`config.mk`:
```
export PLATFORM = ihp-sg13g2
export DESIGN_NAME = hci_core_r_id_fifo_flat
export DESIGN_NICKNAME = d
export VERILOG_FILES = /design/src/rtl/hci_core_r_id_fifo_pkg.sv /design/src/rtl/hci_core_intf.sv /design/src/rtl/hci_core_r_id_fifo_buf.sv /design/src/rtl/hci_core_r_id_fifo.sv /design/src/flat_wrapper.sv
export SDC_FILE = /design/constraint.sdc
export NUM_CORES = 1
export LEC_CHECK = 0
export ABC_AREA = 1
export CAP_MARGIN = 20
export CORE_MARGIN = 20
export CORE_UTILIZATION = 25
export CTS_CLUSTER_SIZE = 7
export DETAILED_ROUTE_END_ITERATION = 6
export DONT_BUFFER_PORTS = 1
export PLACE_DENSITY = 0.5
export SYNTH_ARGS = -nofsm -noshare
export SYNTH_HDL_FRONTEND = slang
export SYNTH_HIERARCHICAL = 1
export SYNTH_SLANG_ARGS = --single-unit
```
`constraint.sdc`:
```
create_clock -name clk_i -period 2.9 [get_ports clk_i]
set_clock_uncertainty 0.05 [all_clocks]
set_input_delay 0.725 -clock clk_i [delete_from_list [all_inputs] [get_ports clk_i]]
set_output_delay 0.725 -clock clk_i [all_outputs]
set_load 0.02 [all_outputs]
```
`src/rtl/hci_core_r_id_fifo_pkg.sv`:
```
// Shared constants and HCI size descriptor used by the r_id FIFO slice.
// No ports; imported by the interface users and the r_id FIFO modules.
package hci_core_r_id_fifo_pkg;

  localparam int unsigned HCI_R_ID_FIFO_DEPTH_DEFAULT = 4;

  // Width descriptor of one HCI port; IW and EHW are taken from it.
  typedef struct packed {
    int unsigned DW;
    int unsigned AW;
    int unsigned BW;
    int unsigned UW;
    int unsigned IW;
    int unsigned EW;
    int unsigned EHW;
  } hci_size_parameter_t;

  localparam hci_size_parameter_t HCI_SIZE_DEFAULT = '{
    DW: 32, AW: 32, BW: 8, UW: 1, IW: 8, EW: 1, EHW: 0
  };

endpackage

```
`src/rtl/hci_core_intf.sv`:
```
// Minimal HCI core interface: request channel, response channel, and the
// ECC handshake replicas (kept 1 bit wide when EHW is 0).
// Modports: initiator (drives requests) and target (drives responses).
interface hci_core_intf #(
  parameter int unsigned DW  = 32,
  parameter int unsigned AW  = 32,
  parameter int unsigned BW  = 8,
  parameter int unsigned UW  = 1,
  parameter int unsigned IW  = 8,
  parameter int unsigned EW  = 1,
  parameter int unsigned EHW = 0
) ();

  localparam int unsigned EHW_W = (EHW > 0) ? EHW : 1;

  logic             req;
  logic             gnt;
  logic [AW-1:0]    add;
  logic             wen;
  logic [DW-1:0]    data;
  logic [DW/BW-1:0] be;
  logic [UW-1:0]    user;
  logic [IW-1:0]    id;
  logic [EW-1:0]    ecc;
  logic [EHW_W-1:0] ereq;
  logic [EHW_W-1:0] egnt;

  logic [DW-1:0]    r_data;
  logic             r_valid;
  logic             r_ready;
  logic [UW-1:0]    r_user;
  logic [IW-1:0]    r_id;
  logic             r_opc;
  logic [EW-1:0]    r_ecc;
  logic [EHW_W-1:0] r_evalid;
  logic [EHW_W-1:0] r_eready;

  modport initiator (
    output req, add, wen, data, be, user, id, ecc, ereq, r_ready, r_eready,
    input  gnt, egnt, r_data, r_valid, r_user, r_id, r_opc, r_ecc, r_evalid
  );

  modport target (
    input  req, add, wen, data, be, user, id, ecc, ereq, r_ready, r_eready,
    output gnt, egnt, r_data, r_valid, r_user, r_id, r_opc, r_ecc, r_evalid
  );

endinterface

```
`src/rtl/hci_core_r_id_fifo_buf.sv`:
```
// Circular id storage with push/pop, synchronous flush and occupancy flags.
// Ports: clk_i, rst_ni, clear_i, push_i/data_i (write at tail),
//        pop_i/data_o (head, combinational from storage),
//        full_o, empty_o, count_o (registered).
module hci_core_r_id_fifo_buf #(
  parameter int unsigned DEPTH = 4,
  parameter int unsigned ID_W  = 8
) (
  input  logic                       clk_i,
  input  logic                       rst_ni,
  input  logic                       clear_i,
  input  logic                       push_i,
  input  logic [ID_W-1:0]            data_i,
  input  logic                       pop_i,
  output logic [ID_W-1:0]            data_o,
  output logic                       full_o,
  output logic                       empty_o,
  output logic [$clog2(DEPTH+1)-1:0] count_o
);

  localparam int unsigned IDX_W = $clog2(DEPTH);
  localparam int unsigned PTR_W = IDX_W + 1;
  localparam int unsigned CNT_W = $clog2(DEPTH+1);

  logic [PTR_W-1:0] wr_ptr_q, wr_ptr_d;
  logic [PTR_W-1:0] rd_ptr_q, rd_ptr_d;
  logic [PTR_W-1:0] used_d;
  logic [CNT_W-1:0] count_q;
  logic             full_q;
  logic             empty_q;
  logic [ID_W-1:0]  mem_q [DEPTH];

  // Next pointers; flush wins over push/pop.
  always_comb begin
    wr_ptr_d = wr_ptr_q;
    rd_ptr_d = rd_ptr_q;
    if (clear_i) begin
      wr_ptr_d = '0;
      rd_ptr_d = '0;
    end else begin
      if (push_i) wr_ptr_d = wr_ptr_q + PTR_W'(1);
      if (pop_i)  rd_ptr_d = rd_ptr_q + PTR_W'(1);
    end
  end

  // Wrap bit makes the pointer difference the exact occupancy 0..DEPTH.
  assign used_d = wr_ptr_d - rd_ptr_d;

  // Pointers and flags, all derived from the next pointers.
  always_ff @(posedge clk_i or negedge rst_ni) begin
    if (!rst_ni) begin
      wr_ptr_q <= '0;
      rd_ptr_q <= '0;
      count_q  <= '0;
      full_q   <= 1'b0;
      empty_q  <= 1'b1;
    end else begin
      wr_ptr_q <= wr_ptr_d;
      rd_ptr_q <= rd_ptr_d;
      count_q  <= CNT_W'(used_d);
      full_q   <= (wr_ptr_d[IDX_W-1:0] == rd_ptr_d[IDX_W-1:0]) &&
                  (wr_ptr_d[IDX_W] != rd_ptr_d[IDX_W]);
      empty_q  <= (wr_ptr_d == rd_ptr_d);
    end
  end

  // Storage; flush only rewinds pointers, contents are kept.
  always_ff @(posedge clk_i or negedge rst_ni) begin
    if (!rst_ni) begin
      for (int unsigned i = 0; i < DEPTH; i++) mem_q[i] <= '0;
    end else if (push_i && !clear_i) begin
      mem_q[wr_ptr_q[IDX_W-1:0]] <= data_i;
    end
  end

  assign data_o  = mem_q[rd_ptr_q[IDX_W-1:0]];
  assign full_o  = full_q;
  assign empty_o = empty_q;
  assign count_o = count_q;

endmodule

```
`src/rtl/hci_core_r_id_fifo.sv`:
```
// Tracks ids of granted HCI transactions in order and returns them on r_id
// alongside r_valid, for memory sides with variable read latency.
// Ports: clk_i, rst_ni, clear_i (flush), enable_i (0 = transparent),
//        tcdm_target (upstream, carries id), tcdm_initiator (downstream,
//        id driven '0), outstanding_o, full_o, err_o (sticky empty response).
module hci_core_r_id_fifo
  import hci_core_r_id_fifo_pkg::*;
#(
  parameter int unsigned         DEPTH                = HCI_R_ID_FIFO_DEPTH_DEFAULT,
  parameter bit                  WRITE_RESP           = 1'b0,
  parameter bit                  CHECK_RVALID_EMPTY   = 1'b1,
  parameter hci_size_parameter_t HCI_SIZE_tcdm_target = HCI_SIZE_DEFAULT
) (
  input  logic                       clk_i,
  input  logic                       rst_ni,
  input  logic                       clear_i,
  input  logic                       enable_i,
  hci_core_intf.target               tcdm_target,
  hci_core_intf.initiator            tcdm_initiator,
  output logic [$clog2(DEPTH+1)-1:0] outstanding_o,
  output logic                       full_o,
  output logic                       err_o
);

  localparam int unsigned IW  = HCI_SIZE_tcdm_target.IW;
  localparam int unsigned EHW = HCI_SIZE_tcdm_target.EHW;

  logic          gate_full;
  logic          req_c;
  logic          gnt_c;
  logic          track;
  logic          push;
  logic          pop;
  logic          empty;
  logic          spurious;
  logic [IW-1:0] head_id;
  logic          err_q;
  logic          unused_ecc;

  // Back-pressure only while tracking; a same-cycle pop does not bypass full.
  assign gate_full = enable_i & full_o;
  assign req_c     = tcdm_target.req & ~gate_full;
  assign gnt_c     = tcdm_initiator.gnt & ~gate_full;

  assign track    = enable_i & (tcdm_target.wen | WRITE_RESP);
  assign push     = tcdm_target.req & gnt_c & track;
  assign pop      = tcdm_initiator.r_valid & tcdm_target.r_ready & enable_i & ~empty;
  assign spurious = tcdm_initiator.r_valid & enable_i & empty;

  hci_core_r_id_fifo_buf #(
    .DEPTH (DEPTH),
    .ID_W  (IW)
  ) i_buf (
    .clk_i   (clk_i),
    .rst_ni  (rst_ni),
    .clear_i (clear_i),
    .push_i  (push),
    .data_i  (tcdm_target.id),
    .pop_i   (pop),
    .data_o  (head_id),
    .full_o  (full_o),
    .empty_o (empty),
    .count_o (outstanding_o)
  );

  // Sticky error: a response arrived with nothing outstanding.
  always_ff @(posedge clk_i or negedge rst_ni) begin
    if (!rst_ni)       err_q <= 1'b0;
    else if (clear_i)  err_q <= 1'b0;
    else if (spurious) err_q <= 1'b1;
  end
  assign err_o = err_q;

  // Request channel pass-through.
  assign tcdm_initiator.req  = req_c;
  assign tcdm_initiator.add  = tcdm_target.add;
  assign tcdm_initiator.wen  = tcdm_target.wen;
  assign tcdm_initiator.data = tcdm_target.data;
  assign tcdm_initiator.be   = tcdm_target.be;
  assign tcdm_initiator.user = tcdm_target.user;
  assign tcdm_initiator.ecc  = tcdm_target.ecc;
  assign tcdm_initiator.id   = '0;
  assign tcdm_target.gnt     = gnt_c;

  // Response channel pass-through; r_id comes from the head of the FIFO.
  assign tcdm_initiator.r_ready = tcdm_target.r_ready;
  assign tcdm_target.r_data     = tcdm_initiator.r_data;
  assign tcdm_target.r_valid    = tcdm_initiator.r_valid;
  assign tcdm_target.r_user     = tcdm_initiator.r_user;
  assign tcdm_target.r_opc      = tcdm_initiator.r_opc;
  assign tcdm_target.r_ecc      = tcdm_initiator.r_ecc;
  assign tcdm_target.r_id       = (enable_i && !empty) ? head_id : '0;

  // ECC handshake replicas.
  if (EHW > 0) begin : gen_ecc_hs
    assign tcdm_initiator.ereq     = {EHW{req_c}};
    assign tcdm_target.egnt        = {EHW{gnt_c}};
    assign tcdm_target.r_evalid    = {EHW{tcdm_initiator.r_valid}};
    assign tcdm_initiator.r_eready = {EHW{tcdm_target.r_ready}};
  end else begin : gen_no_ecc_hs
    assign tcdm_initiator.ereq     = '0;
    assign tcdm_target.egnt        = '1;
    assign tcdm_target.r_evalid    = '0;
    assign tcdm_initiator.r_eready = '1;
  end

  // Inputs that this stage does not consume.
  assign unused_ecc = ^{tcdm_target.ereq, tcdm_target.r_eready, tcdm_initiator.egnt,
                        tcdm_initiator.r_evalid, tcdm_initiator.r_id};

  a_no_push_full: assert property (@(posedge clk_i) disable iff (!rst_ni) !(push && full_o));

  if (CHECK_RVALID_EMPTY) begin : gen_chk_rvalid
    a_rvalid_empty: assert property (@(posedge clk_i) disable iff (!rst_ni)
                                     !(tcdm_initiator.r_valid && enable_i && empty));
  end

  a_depth_pow2: assert property (@(posedge clk_i)
                                 (DEPTH >= 2) && ((DEPTH & (DEPTH - 1)) == 0));
  a_size_data:  assert property (@(posedge clk_i)
                                 $bits(tcdm_target.data) == $bits(tcdm_initiator.data));
  a_size_add:   assert property (@(posedge clk_i)
                                 $bits(tcdm_target.add) == $bits(tcdm_initiator.add));
  a_size_user:  assert property (@(posedge clk_i)
                                 $bits(tcdm_target.user) == $bits(tcdm_initiator.user));
  a_size_id:    assert property (@(posedge clk_i) $bits(tcdm_target.id) == IW);

endmodule

```
`src/flat_wrapper.sv`:
```
// flat-port wrapper written by rule: the top's interface ports become plain ports
module hci_core_r_id_fifo_flat import hci_core_r_id_fifo_pkg::*;
#(
  parameter int unsigned         DEPTH                = HCI_R_ID_FIFO_DEPTH_DEFAULT,
  parameter bit                  WRITE_RESP           = 1'b0,
  parameter bit                  CHECK_RVALID_EMPTY   = 1'b1,
  parameter hci_size_parameter_t HCI_SIZE_tcdm_target = HCI_SIZE_DEFAULT
)
  (clk_i, rst_ni, clear_i, enable_i, outstanding_o, full_o, err_o, tcdm_target_req, tcdm_target_add, tcdm_target_wen, tcdm_target_data, tcdm_target_be, tcdm_target_user, tcdm_target_id, tcdm_target_ecc, tcdm_target_ereq, tcdm_target_r_ready, tcdm_target_r_eready, tcdm_target_gnt, tcdm_target_egnt, tcdm_target_r_data, tcdm_target_r_valid, tcdm_target_r_user, tcdm_target_r_id, tcdm_target_r_opc, tcdm_target_r_ecc, tcdm_target_r_evalid, tcdm_initiator_req, tcdm_initiator_add, tcdm_initiator_wen, tcdm_initiator_data, tcdm_initiator_be, tcdm_initiator_user, tcdm_initiator_id, tcdm_initiator_ecc, tcdm_initiator_ereq, tcdm_initiator_r_ready, tcdm_initiator_r_eready, tcdm_initiator_gnt, tcdm_initiator_egnt, tcdm_initiator_r_data, tcdm_initiator_r_valid, tcdm_initiator_r_user, tcdm_initiator_r_id, tcdm_initiator_r_opc, tcdm_initiator_r_ecc, tcdm_initiator_r_evalid);
  hci_core_intf #(.DW(32), .AW(32), .BW(8), .UW(2), .IW(8), .EW(4), .EHW(0)) tcdm_target_i ();
  hci_core_intf #(.DW(32), .AW(32), .BW(8), .UW(2), .IW(8), .EW(4), .EHW(0)) tcdm_initiator_i ();
  input  logic clk_i;
  input  logic rst_ni;
  input  logic clear_i;
  input  logic enable_i;
  output logic [$clog2(DEPTH+1)-1:0] outstanding_o;
  output logic full_o;
  output logic err_o;
  input wire logic [$bits(tcdm_target_i.req)-1:0] tcdm_target_req;
  input wire logic [$bits(tcdm_target_i.add)-1:0] tcdm_target_add;
  input wire logic [$bits(tcdm_target_i.wen)-1:0] tcdm_target_wen;
  input wire logic [$bits(tcdm_target_i.data)-1:0] tcdm_target_data;
  input wire logic [$bits(tcdm_target_i.be)-1:0] tcdm_target_be;
  input wire logic [$bits(tcdm_target_i.user)-1:0] tcdm_target_user;
  input wire logic [$bits(tcdm_target_i.id)-1:0] tcdm_target_id;
  input wire logic [$bits(tcdm_target_i.ecc)-1:0] tcdm_target_ecc;
  input wire logic [$bits(tcdm_target_i.ereq)-1:0] tcdm_target_ereq;
  input wire logic [$bits(tcdm_target_i.r_ready)-1:0] tcdm_target_r_ready;
  input wire logic [$bits(tcdm_target_i.r_eready)-1:0] tcdm_target_r_eready;
  output wire logic [$bits(tcdm_target_i.gnt)-1:0] tcdm_target_gnt;
  output wire logic [$bits(tcdm_target_i.egnt)-1:0] tcdm_target_egnt;
  output wire logic [$bits(tcdm_target_i.r_data)-1:0] tcdm_target_r_data;
  output wire logic [$bits(tcdm_target_i.r_valid)-1:0] tcdm_target_r_valid;
  output wire logic [$bits(tcdm_target_i.r_user)-1:0] tcdm_target_r_user;
  output wire logic [$bits(tcdm_target_i.r_id)-1:0] tcdm_target_r_id;
  output wire logic [$bits(tcdm_target_i.r_opc)-1:0] tcdm_target_r_opc;
  output wire logic [$bits(tcdm_target_i.r_ecc)-1:0] tcdm_target_r_ecc;
  output wire logic [$bits(tcdm_target_i.r_evalid)-1:0] tcdm_target_r_evalid;
  output wire logic [$bits(tcdm_initiator_i.req)-1:0] tcdm_initiator_req;
  output wire logic [$bits(tcdm_initiator_i.add)-1:0] tcdm_initiator_add;
  output wire logic [$bits(tcdm_initiator_i.wen)-1:0] tcdm_initiator_wen;
  output wire logic [$bits(tcdm_initiator_i.data)-1:0] tcdm_initiator_data;
  output wire logic [$bits(tcdm_initiator_i.be)-1:0] tcdm_initiator_be;
  output wire logic [$bits(tcdm_initiator_i.user)-1:0] tcdm_initiator_user;
  output wire logic [$bits(tcdm_initiator_i.id)-1:0] tcdm_initiator_id;
  output wire logic [$bits(tcdm_initiator_i.ecc)-1:0] tcdm_initiator_ecc;
  output wire logic [$bits(tcdm_initiator_i.ereq)-1:0] tcdm_initiator_ereq;
  output wire logic [$bits(tcdm_initiator_i.r_ready)-1:0] tcdm_initiator_r_ready;
  output wire logic [$bits(tcdm_initiator_i.r_eready)-1:0] tcdm_initiator_r_eready;
  input wire logic [$bits(tcdm_initiator_i.gnt)-1:0] tcdm_initiator_gnt;
  input wire logic [$bits(tcdm_initiator_i.egnt)-1:0] tcdm_initiator_egnt;
  input wire logic [$bits(tcdm_initiator_i.r_data)-1:0] tcdm_initiator_r_data;
  input wire logic [$bits(tcdm_initiator_i.r_valid)-1:0] tcdm_initiator_r_valid;
  input wire logic [$bits(tcdm_initiator_i.r_user)-1:0] tcdm_initiator_r_user;
  input wire logic [$bits(tcdm_initiator_i.r_id)-1:0] tcdm_initiator_r_id;
  input wire logic [$bits(tcdm_initiator_i.r_opc)-1:0] tcdm_initiator_r_opc;
  input wire logic [$bits(tcdm_initiator_i.r_ecc)-1:0] tcdm_initiator_r_ecc;
  input wire logic [$bits(tcdm_initiator_i.r_evalid)-1:0] tcdm_initiator_r_evalid;
  assign tcdm_target_i.req = tcdm_target_req;
  assign tcdm_target_i.add = tcdm_target_add;
  assign tcdm_target_i.wen = tcdm_target_wen;
  assign tcdm_target_i.data = tcdm_target_data;
  assign tcdm_target_i.be = tcdm_target_be;
  assign tcdm_target_i.user = tcdm_target_user;
  assign tcdm_target_i.id = tcdm_target_id;
  assign tcdm_target_i.ecc = tcdm_target_ecc;
  assign tcdm_target_i.ereq = tcdm_target_ereq;
  assign tcdm_target_i.r_ready = tcdm_target_r_ready;
  assign tcdm_target_i.r_eready = tcdm_target_r_eready;
  assign tcdm_target_gnt = tcdm_target_i.gnt;
  assign tcdm_target_egnt = tcdm_target_i.egnt;
  assign tcdm_target_r_data = tcdm_target_i.r_data;
  assign tcdm_target_r_valid = tcdm_target_i.r_valid;
  assign tcdm_target_r_user = tcdm_target_i.r_user;
  assign tcdm_target_r_id = tcdm_target_i.r_id;
  assign tcdm_target_r_opc = tcdm_target_i.r_opc;
  assign tcdm_target_r_ecc = tcdm_target_i.r_ecc;
  assign tcdm_target_r_evalid = tcdm_target_i.r_evalid;
  assign tcdm_initiator_req = tcdm_initiator_i.req;
  assign tcdm_initiator_add = tcdm_initiator_i.add;
  assign tcdm_initiator_wen = tcdm_initiator_i.wen;
  assign tcdm_initiator_data = tcdm_initiator_i.data;
  assign tcdm_initiator_be = tcdm_initiator_i.be;
  assign tcdm_initiator_user = tcdm_initiator_i.user;
  assign tcdm_initiator_id = tcdm_initiator_i.id;
  assign tcdm_initiator_ecc = tcdm_initiator_i.ecc;
  assign tcdm_initiator_ereq = tcdm_initiator_i.ereq;
  assign tcdm_initiator_r_ready = tcdm_initiator_i.r_ready;
  assign tcdm_initiator_r_eready = tcdm_initiator_i.r_eready;
  assign tcdm_initiator_i.gnt = tcdm_initiator_gnt;
  assign tcdm_initiator_i.egnt = tcdm_initiator_egnt;
  assign tcdm_initiator_i.r_data = tcdm_initiator_r_data;
  assign tcdm_initiator_i.r_valid = tcdm_initiator_r_valid;
  assign tcdm_initiator_i.r_user = tcdm_initiator_r_user;
  assign tcdm_initiator_i.r_id = tcdm_initiator_r_id;
  assign tcdm_initiator_i.r_opc = tcdm_initiator_r_opc;
  assign tcdm_initiator_i.r_ecc = tcdm_initiator_r_ecc;
  assign tcdm_initiator_i.r_evalid = tcdm_initiator_r_evalid;
  hci_core_r_id_fifo #(.DEPTH(DEPTH), .WRITE_RESP(WRITE_RESP), .CHECK_RVALID_EMPTY(CHECK_RVALID_EMPTY), .HCI_SIZE_tcdm_target(HCI_SIZE_tcdm_target)) u_core (.clk_i(clk_i), .rst_ni(rst_ni), .clear_i(clear_i), .enable_i(enable_i), .tcdm_target(tcdm_target_i), .tcdm_initiator(tcdm_initiator_i), .outstanding_o(outstanding_o), .full_o(full_o), .err_o(err_o));
endmodule
```
==> flow_summary.json, run 1 <==
{
  "status": "completed",
  "static-leakage-power_nw": 932,
  "crit_path_arrival_time_ps": 1210,
  "clock_sinks": 44,
  "grt.metal2_usage_pct": 8.68,
  "highest_cell_delay_on_the_worst_timing_path_ps": 250,
  "vias": 1803,
  "tritoncts_clock_tree": "done",
  "start_kind": "primary input",
  "core-area_um2": 18900,
  "worstSetupStartpoint": "enable_i",
  "endpoint": "tcdm_target_r_id[5]",
  "totalNegativeSetupSlack_ps": 0,
  "min-delay-path-class": "register to register",
  "initial_antenna_violation_count": 0,
  "number_of_max_fanout_violations_in_the_final_report": 0,
  "fmax_ghz": 0.503,
  "crit_required_ps": 2120,
  "design.final.nets": 416,
  "first_iter_violations": 73,
  "place_congestion": 0.483,
  "power.share.clock_pct": 29.3,
  "p_sw_uw": 207,
  "vias_in_the_first_global_route": 1868,
  "nWellTaps": 0,
  "critical_path.max_fanout": 7,
  "route.layer.metal2.wl_um": 4520,
  "latest_clock_arrival_within_the_worst_skew_pair_ps": 170,
  "layout.cells.most_common": "sg13g2_nand2_1",
  "timing.critical_path.cells": "nand2b_2, buf_1, nor2b_1",
  "power.share.switching_pct": 15.5,
  "worst_ir_drop_vdd_uv": 2940,
  "critical_path.endpoint_type": "output pin",
  "row_count": 36,
  "crit_type": "primary input to output pin",
  "die_y_um": 179,
  "synth_area_per_cell_um2": 12.9,
  "netlist_area_um2": 4860,
  "synth_seq_area_share_pct": 44.3,
  "fin_crit_ps": 1990,
  "grt_setup_unrepaired": "no",
  "firstDrtPassIters": 4,
  "worst_flop_to_flop_path_startpoint": "u_core/i_buf/full_o$_DFF_PN0_",
  "total_of_hold_buffers_inserted_after_clock_tree_synthesis": 0,
  "power_density_over_the_cells_nw_per_um2": 315,
  "worstPathBufferInverterCount": 1,
  "detailedPlacementHpwl_um": 7030,
  "areaGrowthSynthToFinish_pct": -12.8,
  "initial_cell_density_of_the_core_pct": 25.7,
  "worst_slew_margin_rel_pct": 84.5,
  "residual_antenna_violating_net_count_after_detailed_routing": 0,
  "diodes": 0,
  "slew_violations": 0,
  "vias_per_cell": 6.53,
  "post-route-period-util_pct": 68.6,
  "tritoncts.num_buffers": 9,
  "hp-start": "u_core/i_buf/mem_q[11]$_DFFE_PN0P_",
  "instances_no_fill": 276,
  "clock-root-buffer": "sg13g2_buf_8",
  "clock_tree.buffer_depth": 2,
  "timing.critical_path.depth": 3,
  "gr-usage-all-layers_pct": 3.85,
  "finalWirelength_um": 9190,
  "overflow": 0,
  "internal_power_mw": 1.13,
  "post_synth_num_cell_types": 27,
  "placed_cells_incl_taps": 263,
  "setup_viol": 0,
  "p_comb_share_pct": 4.9,
  "flip_flop_and_latch_count_after_synthesis": 44,
  "globalRoutemetal4Util_pct": 0.554,
  "path_clk_slew_ps": 30,
  "power.share.sequential_pct": 65.7,
  "finalHoldViolations": 0,
  "boundaryPins": 285,
  "r2r_slack_ps": 1290,
  "filler_instances": 1326,
  "metal4RoutedLength_um": 343,
  "worstMarginPinSlew_ps": 389,
  "drc_errors": 0,
  "crit_path_top_delay_cell": "sg13g2_nor2b_1",
  "drive_gt1_share_pct": 14.5,
  "wire_per_inst_um": 33.3,
  "layout_common_cells": "sg13g2_nand2_1 (52), sg13g2_o21ai_1 (49), sg13g2_dfrbpq_1 (44)",
  "postCtsSetupRepairBufs": 0,
  "syn-instance-count": 376,
  "full_die_area_um2": 32200,
  "r2r-end": "u_core/i_buf/mem_q[8]$_DFFE_PN0P_",
  "cpLargestDelayFamily": "simple AND/OR/NAND/NOR gates",
  "io_buffers": 0,
  "global_route_wire_length_before_repair_um": 13200,
  "grt_use_metal3_pct": 6.44,
  "gates_resized_cts_repair": 0,
  "yosys_warnings": 5,
  "die_w_um": 179,
  "wl_metal3_um": 4330,
  "grt_max_degree": 45,
  "htreeDepth": 3,
  "busiest_layer": "Metal2",
  "drv_cap": 0,
  "depth_of_the_most_critical_reg_to_reg_path": 5
}
==> stage by stage <==
step                      utilization (%)  cell area [µm²]  hold slack (ps)  power, mW  setup WS (ps)
after global routing                 22.4             4240              251       1.38            847
final                                22.4             4240              238       1.34            911
after floorplan                         -             4940              218       1.02           1150
after detailed placement             21.1             4010              232      0.951            796
after CTS                            22.4             4240              242       1.35            876
after global placement               21.1             4010              228      0.950            855
==> cell type report <==
class / count / area [µm²] / share of cell area (%)
Inverter: 24 / 149 / 3.51
Sequential cell: 44 / 2160 / 50.8
Timing Repair Buffer: 12 / 87.1 / 2.05
Clock buffer: 9 / 212 / 5.01
Multi-Input combinational cell: 171 / 1530 / 36.0
Clock inverter: 4 / 21.8 / 0.513
Tie cell: 12 / 87.1 / 2.05
==> state kept, by name, summed over array words and instances (netlist names) <==
| register | cells |
|---|---|
| u_core/i_buf/mem_q | 32 |
| u_core/i_buf/count_o | 3 |
| u_core/i_buf/rd_ptr_q | 3 |
| u_core/i_buf/wr_ptr_q | 3 |
| u_core/err_o | 1 |
| u_core/i_buf/empty_o | 1 |
| u_core/i_buf/full_o | 1 |
==> Yosys cell counts (all sizes together) <==
cell | count | share of area, %
a21oi | 4 | 0.86
a22oi | 8 | 1.8
and2 | 1 | 0.19
and3 | 1 | 0.26
buf | 135 | 21
dfrbpq | 44 | 44
inv | 24 | 3.1
nand2 | 64 | 10
nand2b | 2 | 0.60
nand3 | 8 | 1.5
nand4 | 1 | 0.22
nor2 | 18 | 3.1
nor2b | 12 | 2.4
nor3 | 2 | 0.67
o21ai | 49 | 9.1
tiehi | 1 | 0.15
tielo | 1 | 0.15
xnor2 | 1 | 0.30
==> cell families (layout without fill, tap and decap cells) <==
| family | after synthesis | after routing | share of synthesized area, % |
|---|---|---|---|
| AOI/OAI and AO/OA | 61 | 61 | 11.8 |
| xor gates and xnor gates | 1 | 1 | 0.298 |
| buffers and inverters | 159 | 49 | 24.0 |
| DFF | 44 | 44 | 44.3 |
| other | 2 | 12 | 0.298 |
| and+or+nand+nor | 109 | 109 | 19.3 |
==> how the worst min path moves through the flow <==
stage,to,cells after the start
floorplan,u_core/i_buf/mem_q[0]$_DFFE_PN0P_,2
global placement,u_core/i_buf/mem_q[11]$_DFFE_PN0P_,2
detailed placement,u_core/i_buf/mem_q[5]$_DFFE_PN0P_,2
CTS,u_core/i_buf/mem_q[27]$_DFFE_PN0P_,2
global route,u_core/i_buf/mem_q[23]$_DFFE_PN0P_,2
finish,u_core/i_buf/mem_q[11]$_DFFE_PN0P_,2
==> worst min-delay path: stages (launching register included) <==
cell and delay [ps]:
sg13g2_dfrbpq_1 180, sg13g2_nand2_1 40, sg13g2_o21ai_1 40
==> routing by layer <==
metal	share of wire (%)	vias up
Metal4	3.7	0
Metal1	-	884
Metal3	47	58
Metal2	49	861
Metal5	0	-
==> power groups by stage <==
| stage | combinational (mW) | clock [mW] | sequential [mW] |
|---|---|---|---|
| floorplan | 0.142 | 0 | 0.883 |
| global placement | 0.0643 | 0 | 0.886 |
| detailed placement | 0.0653 | 0 | 0.886 |
| CTS | 0.0656 | 0.401 | 0.879 |
| global route | 0.0752 | 0.420 | 0.881 |
| finish | 0.0656 | 0.392 | 0.879 |
Note: power is estimated with default switching activity, not from simulation.
==> run 2, diff against run 1 <==
--- a/config.mk
+++ b/config.mk
@@ -12,7 +12,7 @@
 export CTS_CLUSTER_SIZE = 7
 export DETAILED_ROUTE_END_ITERATION = 6
 export DONT_BUFFER_PORTS = 1
-export PLACE_DENSITY = 0.5
+export PLACE_DENSITY = 0.51
 export SYNTH_ARGS = -nofsm -noshare
 export SYNTH_HDL_FRONTEND = slang
 export SYNTH_HIERARCHICAL = 1
==> constraint.sdc (replaced) <==
create_clock -name clk_i -period 1.7 [get_ports clk_i]
set_clock_uncertainty 0.05 [all_clocks]
set_input_delay 0.425 -clock clk_i [delete_from_list [all_inputs] [get_ports clk_i]]
set_output_delay 0.425 -clock clk_i [all_outputs]
set_load 0.02 [all_outputs]
==> run 2 against run 1 <==
  * Setup slack worse by 780 ps
  * Sequential power up 71%
  * Sequential cell count did not move
  * Die area unchanged
  * Sequential share of layout area fell by 0.77 points
  * Non-clock buffer count rose by 5
==> flow_summary.json, run 2 (same netlist as run 1, synthesis figures left out) <==
{
  "status": "completed",
  "clock-root-buffer": "sg13g2_buf_8",
  "areaGrowthSynthToFinish_pct": -11.5,
  "fin_hold_ws_ps": 238,
  "crit_path_arrival_time_ps": 1100,
  "crit_type": "register to output pin",
  "nWellTaps": 0,
  "min_delay_path_depth": 2,
  "min-delay-path-class": "register to register",
  "layout_common_cells": "sg13g2_nand2_1 (52), sg13g2_o21ai_1 (49), sg13g2_dfrbpq_1 (44)",
  "critical_path.endpoint_type": "output pin",
  "gates_resized_cts_repair": 1,
  "place_congestion": 0.496,
  "initial_antenna_violation_count": 0,
  "vias": 1848,
  "p_sw_uw": 353,
  "route.layer.metal2.wl_um": 4540,
  "worst_ir_drop_vdd_uv": 3690,
  "globalRoutemetal4Util_pct": 0.497,
  "layout.cells.most_common": "sg13g2_nand2_1",
  "overflow": 0,
  "worstPathBufferInverterCount": 2,
  "power.share.clock_pct": 29.3,
  "latest_clock_arrival_within_the_worst_skew_pair_ps": 170,
  "design.final.nets": 421,
  "setup_viol": 0,
  "timing.critical_path.depth": 6,
  "fmax_ghz": 0.636,
  "timing.critical_path.cells": "inv_4, nor2_2, a22oi_1, o21ai_1, nor2b_1, buf_1",
  "first_iter_violations": 98,
  "power_density_over_the_cells_nw_per_um2": 530,
  "drive_gt1_share_pct": 16.0,
  "io_buffers": 0,
  "slew_violations": 0,
  "multi_input_area_um2": 1530,
  "vias_in_the_first_global_route": 1860,
  "drv_cap": 0,
  "critical_path.max_fanout": 8,
  "power.share.sequential_pct": 65.7,
  "finalWirelength_um": 8990,
  "wire_per_inst_um": 32.0,
  "htreeDepth": 3,
  "full_die_area_um2": 32200,
  "global_route_wire_length_before_repair_um": 12900,
  "die_y_um": 179,
  "start_kind": "register",
  "path_clk_slew_ps": 30,
  "tritoncts.num_buffers": 9,
  "clock_tree.buffer_depth": 2,
  "max_ffs_per_register": 32,
  "initial_cell_density_of_the_core_pct": 25.7,
  "busiest_layer": "Metal2",
  "row_count": 36,
  "highest_cell_delay_on_the_worst_timing_path_ps": 220,
  "grt_max_degree": 45,
  "residual_antenna_violating_net_count_after_detailed_routing": 0,
  "power.share.switching_pct": 15.5,
  "depth_of_the_most_critical_reg_to_reg_path": 5,
  "firstDrtPassIters": 4,
  "p_comb_share_pct": 5.0,
  "grt_setup_unrepaired": "no",
  "internal_power_mw": 1.93,
  "grt.metal2_usage_pct": 8.44,
  "drc_errors": 0,
  "gr-usage-all-layers_pct": 3.71,
  "total_of_hold_buffers_inserted_after_clock_tree_synthesis": 0,
  "tritoncts_clock_tree": "done",
  "cpLargestDelayFamily": "simple AND/OR/NAND/NOR gates",
  "filler_instances": 1352,
  "worst_slew_margin_rel_pct": 90.7,
  "grt_use_metal3_pct": 6.20,
  "detailedPlacementHpwl_um": 6790,
  "postCtsSetupRepairBufs": 0,
  "metal4RoutedLength_um": 323,
  "crit_path_top_delay_cell": "sg13g2_dfrbpq_1",
  "boundaryPins": 285,
  "number_of_max_fanout_violations_in_the_final_report": 0,
  "crit_required_ps": 1220,
  "final-seq-area_um2": 2160,
  "fin_crit_ps": 1570,
  "static-leakage-power_nw": 924,
  "top_register": "u_core/i_buf/mem_q",
  "worstMarginPinSlew_ps": 232,
  "clock_sinks": 44,
  "core-area_um2": 18900,
  "wl_metal3_um": 4130,
  "post-route-period-util_pct": 92.5,
  "finalHoldViolations": 0,
  "totalNegativeSetupSlack_ps": 0,
  "diodes": 0,
  "vias_per_cell": 6.58,
  "die_w_um": 179
}
run 2: power by group through the flow:
stage / Sequential (mW) / Combinational [mW] / Clock (mW)
after floorplan: 1.51 / 0.242 / 0
after global placement: 1.51 / 0.111 / 0
after detailed placement: 1.51 / 0.112 / 0
after CTS: 1.50 / 0.113 / 0.689
after global routing: 1.50 / 0.129 / 0.726
final: 1.50 / 0.113 / 0.670
run 2: worst paths after layout:
check | slack [ps] | end | from
setup / recovery | 130 | tcdm_target_r_id[6] | u_core/i_buf/rd_ptr_q[1]$_DFF_PN0_
hold reg to reg | 240 | u_core/i_buf/mem_q[17]$_DFFE_PN0P_ | u_core/i_buf/mem_q[17]$_DFFE_PN0P_
min in group asynchronous | 310 | u_core/i_buf/mem_q[7]$_DFFE_PN0P_ | rst_ni
max in group asynchronous | 1260 | u_core/i_buf/rd_ptr_q[2]$_DFF_PN0_ | rst_ni
setup reg to reg | 350 | u_core/i_buf/mem_q[8]$_DFFE_PN0P_ | u_core/i_buf/full_o$_DFF_PN0_
hold / removal | 240 | u_core/i_buf/mem_q[17]$_DFFE_PN0P_ | u_core/i_buf/mem_q[17]$_DFFE_PN0P_
run 2: final cells by class:
cell class	count	area share, %
clock buffer	9	4.93
sequential	44	50.1
multi-input combinational	171	35.5
inverter	24	3.50
clock inverter	4	0.506
tie	12	2.02
timing repair buffer	17	3.50
run 2: tightest hold or removal path, delay by kind of cell, from the launching register on:
family | cells | cell delay, ps
compound gates | 1 | 40
flops | 1 | 170
simple gates | 1 | 40
run 2: per-stage QoR:
stage | total power [mW] | utilization (%) | area [µm²] | cells | setup WS, ps
floorplan | 1.75 | - | 4940 | 386 | 247
global placement | 1.62 | 21.4 | 4050 | 268 | 176
detailed placement | 1.62 | 21.4 | 4050 | 268 | 162
CTS | 2.30 | 22.6 | 4290 | 281 | 65.6
global route | 2.36 | 22.7 | 4310 | 281 | 15.8
finish | 2.28 | 22.7 | 4310 | 281 | 127
run 2: routing by layer:
metal	up-vias	part of all wire, %
Metal1	900	-
Metal2	874	50
Metal3	74	46
Metal4	0	3.6
Metal5	-	0
==> run 3, diff against run 2 <==
--- a/config.mk
+++ b/config.mk
@@ -5,14 +5,14 @@
 export SDC_FILE = /design/constraint.sdc
 export NUM_CORES = 1
 export LEC_CHECK = 0
-export ABC_AREA = 1
+export ABC_AREA = 0
 export CAP_MARGIN = 20
 export CORE_MARGIN = 20
-export CORE_UTILIZATION = 25
+export CORE_UTILIZATION = 45
 export CTS_CLUSTER_SIZE = 7
 export DETAILED_ROUTE_END_ITERATION = 6
 export DONT_BUFFER_PORTS = 1
-export PLACE_DENSITY = 0.51
+export PLACE_DENSITY = 0.75
 export SYNTH_ARGS = -nofsm -noshare
 export SYNTH_HDL_FRONTEND = slang
 export SYNTH_HIERARCHICAL = 1
==> run 3 against run 2 <==
  * Non-clock buffer count down 9
  * Sequential share of layout area up 4.1 points
  * Die area down 37%
  * Utilization up 17 points
  * Critical path type unchanged
  * Global-route usage increased by 1.7 points
  * Setup slack better by 70 ps
==> flow_summary.json, run 3 <==
{
  "synthMostInstantiatedCell": "sg13g2_buf_1",
  "depth_of_the_most_critical_reg_to_reg_path": 7,
  "highest_cell_delay_on_the_worst_timing_path_ps": 250,
  "global_route_wire_length_before_repair_um": 11000,
  "latest_clock_arrival_within_the_worst_skew_pair_ps": 230,
  "row_count": 26,
  "top_register": "u_core/i_buf/mem_q",
  "residual_antenna_violating_net_count_after_detailed_routing": 0,
  "overflow": 0,
  "layout.cells.most_common": "sg13g2_dfrbpq_1",
  "critical_path.max_fanout": 8,
  "clock_tree.buffer_depth": 2,
  "number_of_max_fanout_violations_in_the_final_report": 0,
  "filler_instances": 583,
  "vias": 1317,
  "synth.cells.most_frequent": "sg13g2_buf_1 (129), sg13g2_dfrbpq_1 (44), sg13g2_mux2_1 (33)",
  "synth_seq_area_share_pct": 45.8,
  "drv_cap": 0,
  "place_congestion": 0.497,
  "totalNegativeSetupSlack_ps": 0,
  "crit_path_arrival_time_ps": 1030,
  "crit_type": "register to output pin",
  "diodes": 0,
  "nWellTaps": 0,
  "detailedPlacementHpwl_um": 5990,
  "max_ffs_per_register": 32,
  "clock_sinks": 44,
  "start_kind": "register",
  "post_synth_num_cell_types": 29,
  "grt_max_degree": 45,
  "gr-usage-all-layers_pct": 5.38,
  "worst_flop_to_flop_path_startpoint": "u_core/i_buf/full_o$_DFF_PN0_",
  "boundaryPins": 285,
  "min-delay-path-class": "primary input to register",
  "syn-instance-count": 277,
  "finalWirelength_um": 8020,
  "io_buffers": 0,
  "design.final.nets": 317,
  "status": "completed",
  "synth_top_area_cell": "sg13g2_dfrbpq_1",
  "areaGrowthSynthToFinish_pct": -15.4,
  "worst_ir_drop_vdd_uv": 3620,
  "post-route-period-util_pct": 88.5,
  "full_die_area_um2": 20200,
  "final-seq-area_um2": 2160,
  "postCtsSetupRepairBufs": 0,
  "timing.critical_path.cells": "buf_4, mux4_1, and2_1",
  "cpLargestDelayFamily": "multiplexers",
  "multi_input_area_um2": 1490,
  "drc_errors": 0,
  "grt_setup_unrepaired": "no",
  "initial_cell_density_of_the_core_pct": 47.0,
  "setup_viol": 0,
  "fin_crit_ps": 1500,
  "fmax_ghz": 0.665,
  "power_density_over_the_cells_nw_per_um2": 514,
  "timing.critical_path.depth": 3,
  "tritoncts.num_buffers": 9,
  "htreeDepth": 3,
  "static-leakage-power_nw": 398,
  "die_w_um": 142,
  "worstPathBufferInverterCount": 1,
  "tritoncts_clock_tree": "done",
  "initial_antenna_violation_count": 0,
  "crit_path_top_delay_cell": "sg13g2_mux4_1",
  "synth_area_per_cell_um2": 17.0,
  "r2r-end": "u_core/i_buf/count_o[2]$_DFF_PN0_",
  "wire_per_inst_um": 45.3,
  "clock-root-buffer": "sg13g2_buf_4",
  "yosys_warnings": 5,
  "final_core_utilization_pct": 39.8,
  "core-area_um2": 10000,
  "ys_dominant_reg_cell": "sg13g2_dfrbpq_1",
  "worst_slew_margin_rel_pct": 91.5,
  "power.total_mw": 2.05,
  "layout_common_cells": "sg13g2_dfrbpq_1 (44), sg13g2_mux2_1 (33), sg13g2_buf_4 (11)",
  "endpoint": "tcdm_target_r_id[6]",
  "r2r_slack_ps": 310,
  "leading_post_synthesis_cells_by_cell_area": "sg13g2_dfrbpq_1 (46%), sg13g2_buf_1 (20%), sg13g2_mux2_1 (13%)",
  "worstMarginPinSlew_ps": 212,
  "crit_required_ps": 1220,
  "first_iter_violations": 54,
  "vias_per_cell": 7.44,
  "path_clk_slew_ps": 50,
  "slew_violations": 0,
  "synth_top_area_share_pct": 45.8,
  "critical_path.endpoint_type": "output pin",
  "die_y_um": 142,
  "gates_resized_cts_repair": 0,
  "vias_in_the_first_global_route": 1414,
  "flip_flop_and_latch_count_after_synthesis": 44,
  "total_of_hold_buffers_inserted_after_clock_tree_synthesis": 0,
  "netlist_area_um2": 4700,
  "drive_gt1_share_pct": 13.0,
  "worstSetupStartpoint": "u_core/i_buf/rd_ptr_q[0]$_DFF_PN0_",
  "firstDrtPassIters": 4,
  "finalHoldViolations": 0
}
## run 3: cell types whose count changed after synthesis, moves of 9 or more
cell	before	now
sg13g2_nand2_1	52	4
sg13g2_o21ai_1	49	2
sg13g2_mux2_1	0	33
sg13g2_inv_1	18	2
sg13g2_nand2_2	12	1
sg13g2_and2_1	1	10
## run 3: worst min-delay path by stage
stage                                       startpoint                                  to  slack [ps]  cells after the start
floorplan           u_core/i_buf/mem_q[16]$_DFFE_PN0P_  u_core/i_buf/mem_q[16]$_DFFE_PN0P_         250                      1
global placement    u_core/i_buf/mem_q[30]$_DFFE_PN0P_  u_core/i_buf/mem_q[30]$_DFFE_PN0P_         260                      1
detailed placement  u_core/i_buf/mem_q[23]$_DFFE_PN0P_  u_core/i_buf/mem_q[23]$_DFFE_PN0P_         260                      1
CTS                                            clear_i            u_core/err_o$_DFFE_PN0P_         190                      1
global route                                   clear_i            u_core/err_o$_DFFE_PN0P_         180                      1
finish                                         clear_i            u_core/err_o$_DFFE_PN0P_         190                      1
## run 3: metal layers
metal / vias to the layer above / routed length [µm] / global-route usage (%)
Metal1: 610 / - / -
Metal5: - / 1 / 0
Metal3: 96 / 3550 / 8.24
Metal2: 609 / 3730 / 11.3
Metal4: 2 / 741 / 2.69
## run 3: final cells by class
type	count	area share [%]
tie cells	12	2.19
clock inverters	4	0.547
inverters	3	0.456
flip-flops and latches	44	54.1
multi-input cells	97	37.4
clock buffers	9	3.28
repair buffers	8	1.96
## run 3: through the flow
stage / instances / setup WS (ps) / hold WS, ps / cell area [µm²]
final: 177 / 196 / 194 / 3980
after global routing: 177 / 119 / 179 / 3980
after CTS: 177 / 166 / 187 / 3980
after detailed placement: 164 / 109 / 261 / 3830
after global placement: 164 / 128 / 259 / 3830
after floorplan: 287 / 237 / 249 / 4780
## run 3: cell families after synthesis
group / count (synthesis) / synth area share [%]
DFF: 44 / 45.8
other: 2 / 0.309
AOI/OAI and AO/OA: 4 / 0.771
buffers and inverters: 134 / 22.2
and+or+nand+nor: 42 / 8.48
muxes: 42 / 19.6
xor gates and xnor gates: 9 / 2.78
## run 3: worst register-to-register path, stage by stage, from the launching register on
cell and delay (ps):
sg13g2_dfrbpq_1 240, sg13g2_nor2b_1 80, sg13g2_and4_1 250, sg13g2_nand2_1 90
sg13g2_xnor2_1 200, sg13g2_nand2_1 130, sg13g2_o21ai_1 70, sg13g2_mux2_1 180
## run 3: where the power goes
part | internal, mW | switching, mW
Clock | 0.201 | 0.229
Combinational | 0.0723 | 0.0390
Sequential | 1.48 | 0.0229
Total | 1.76 | 0.291
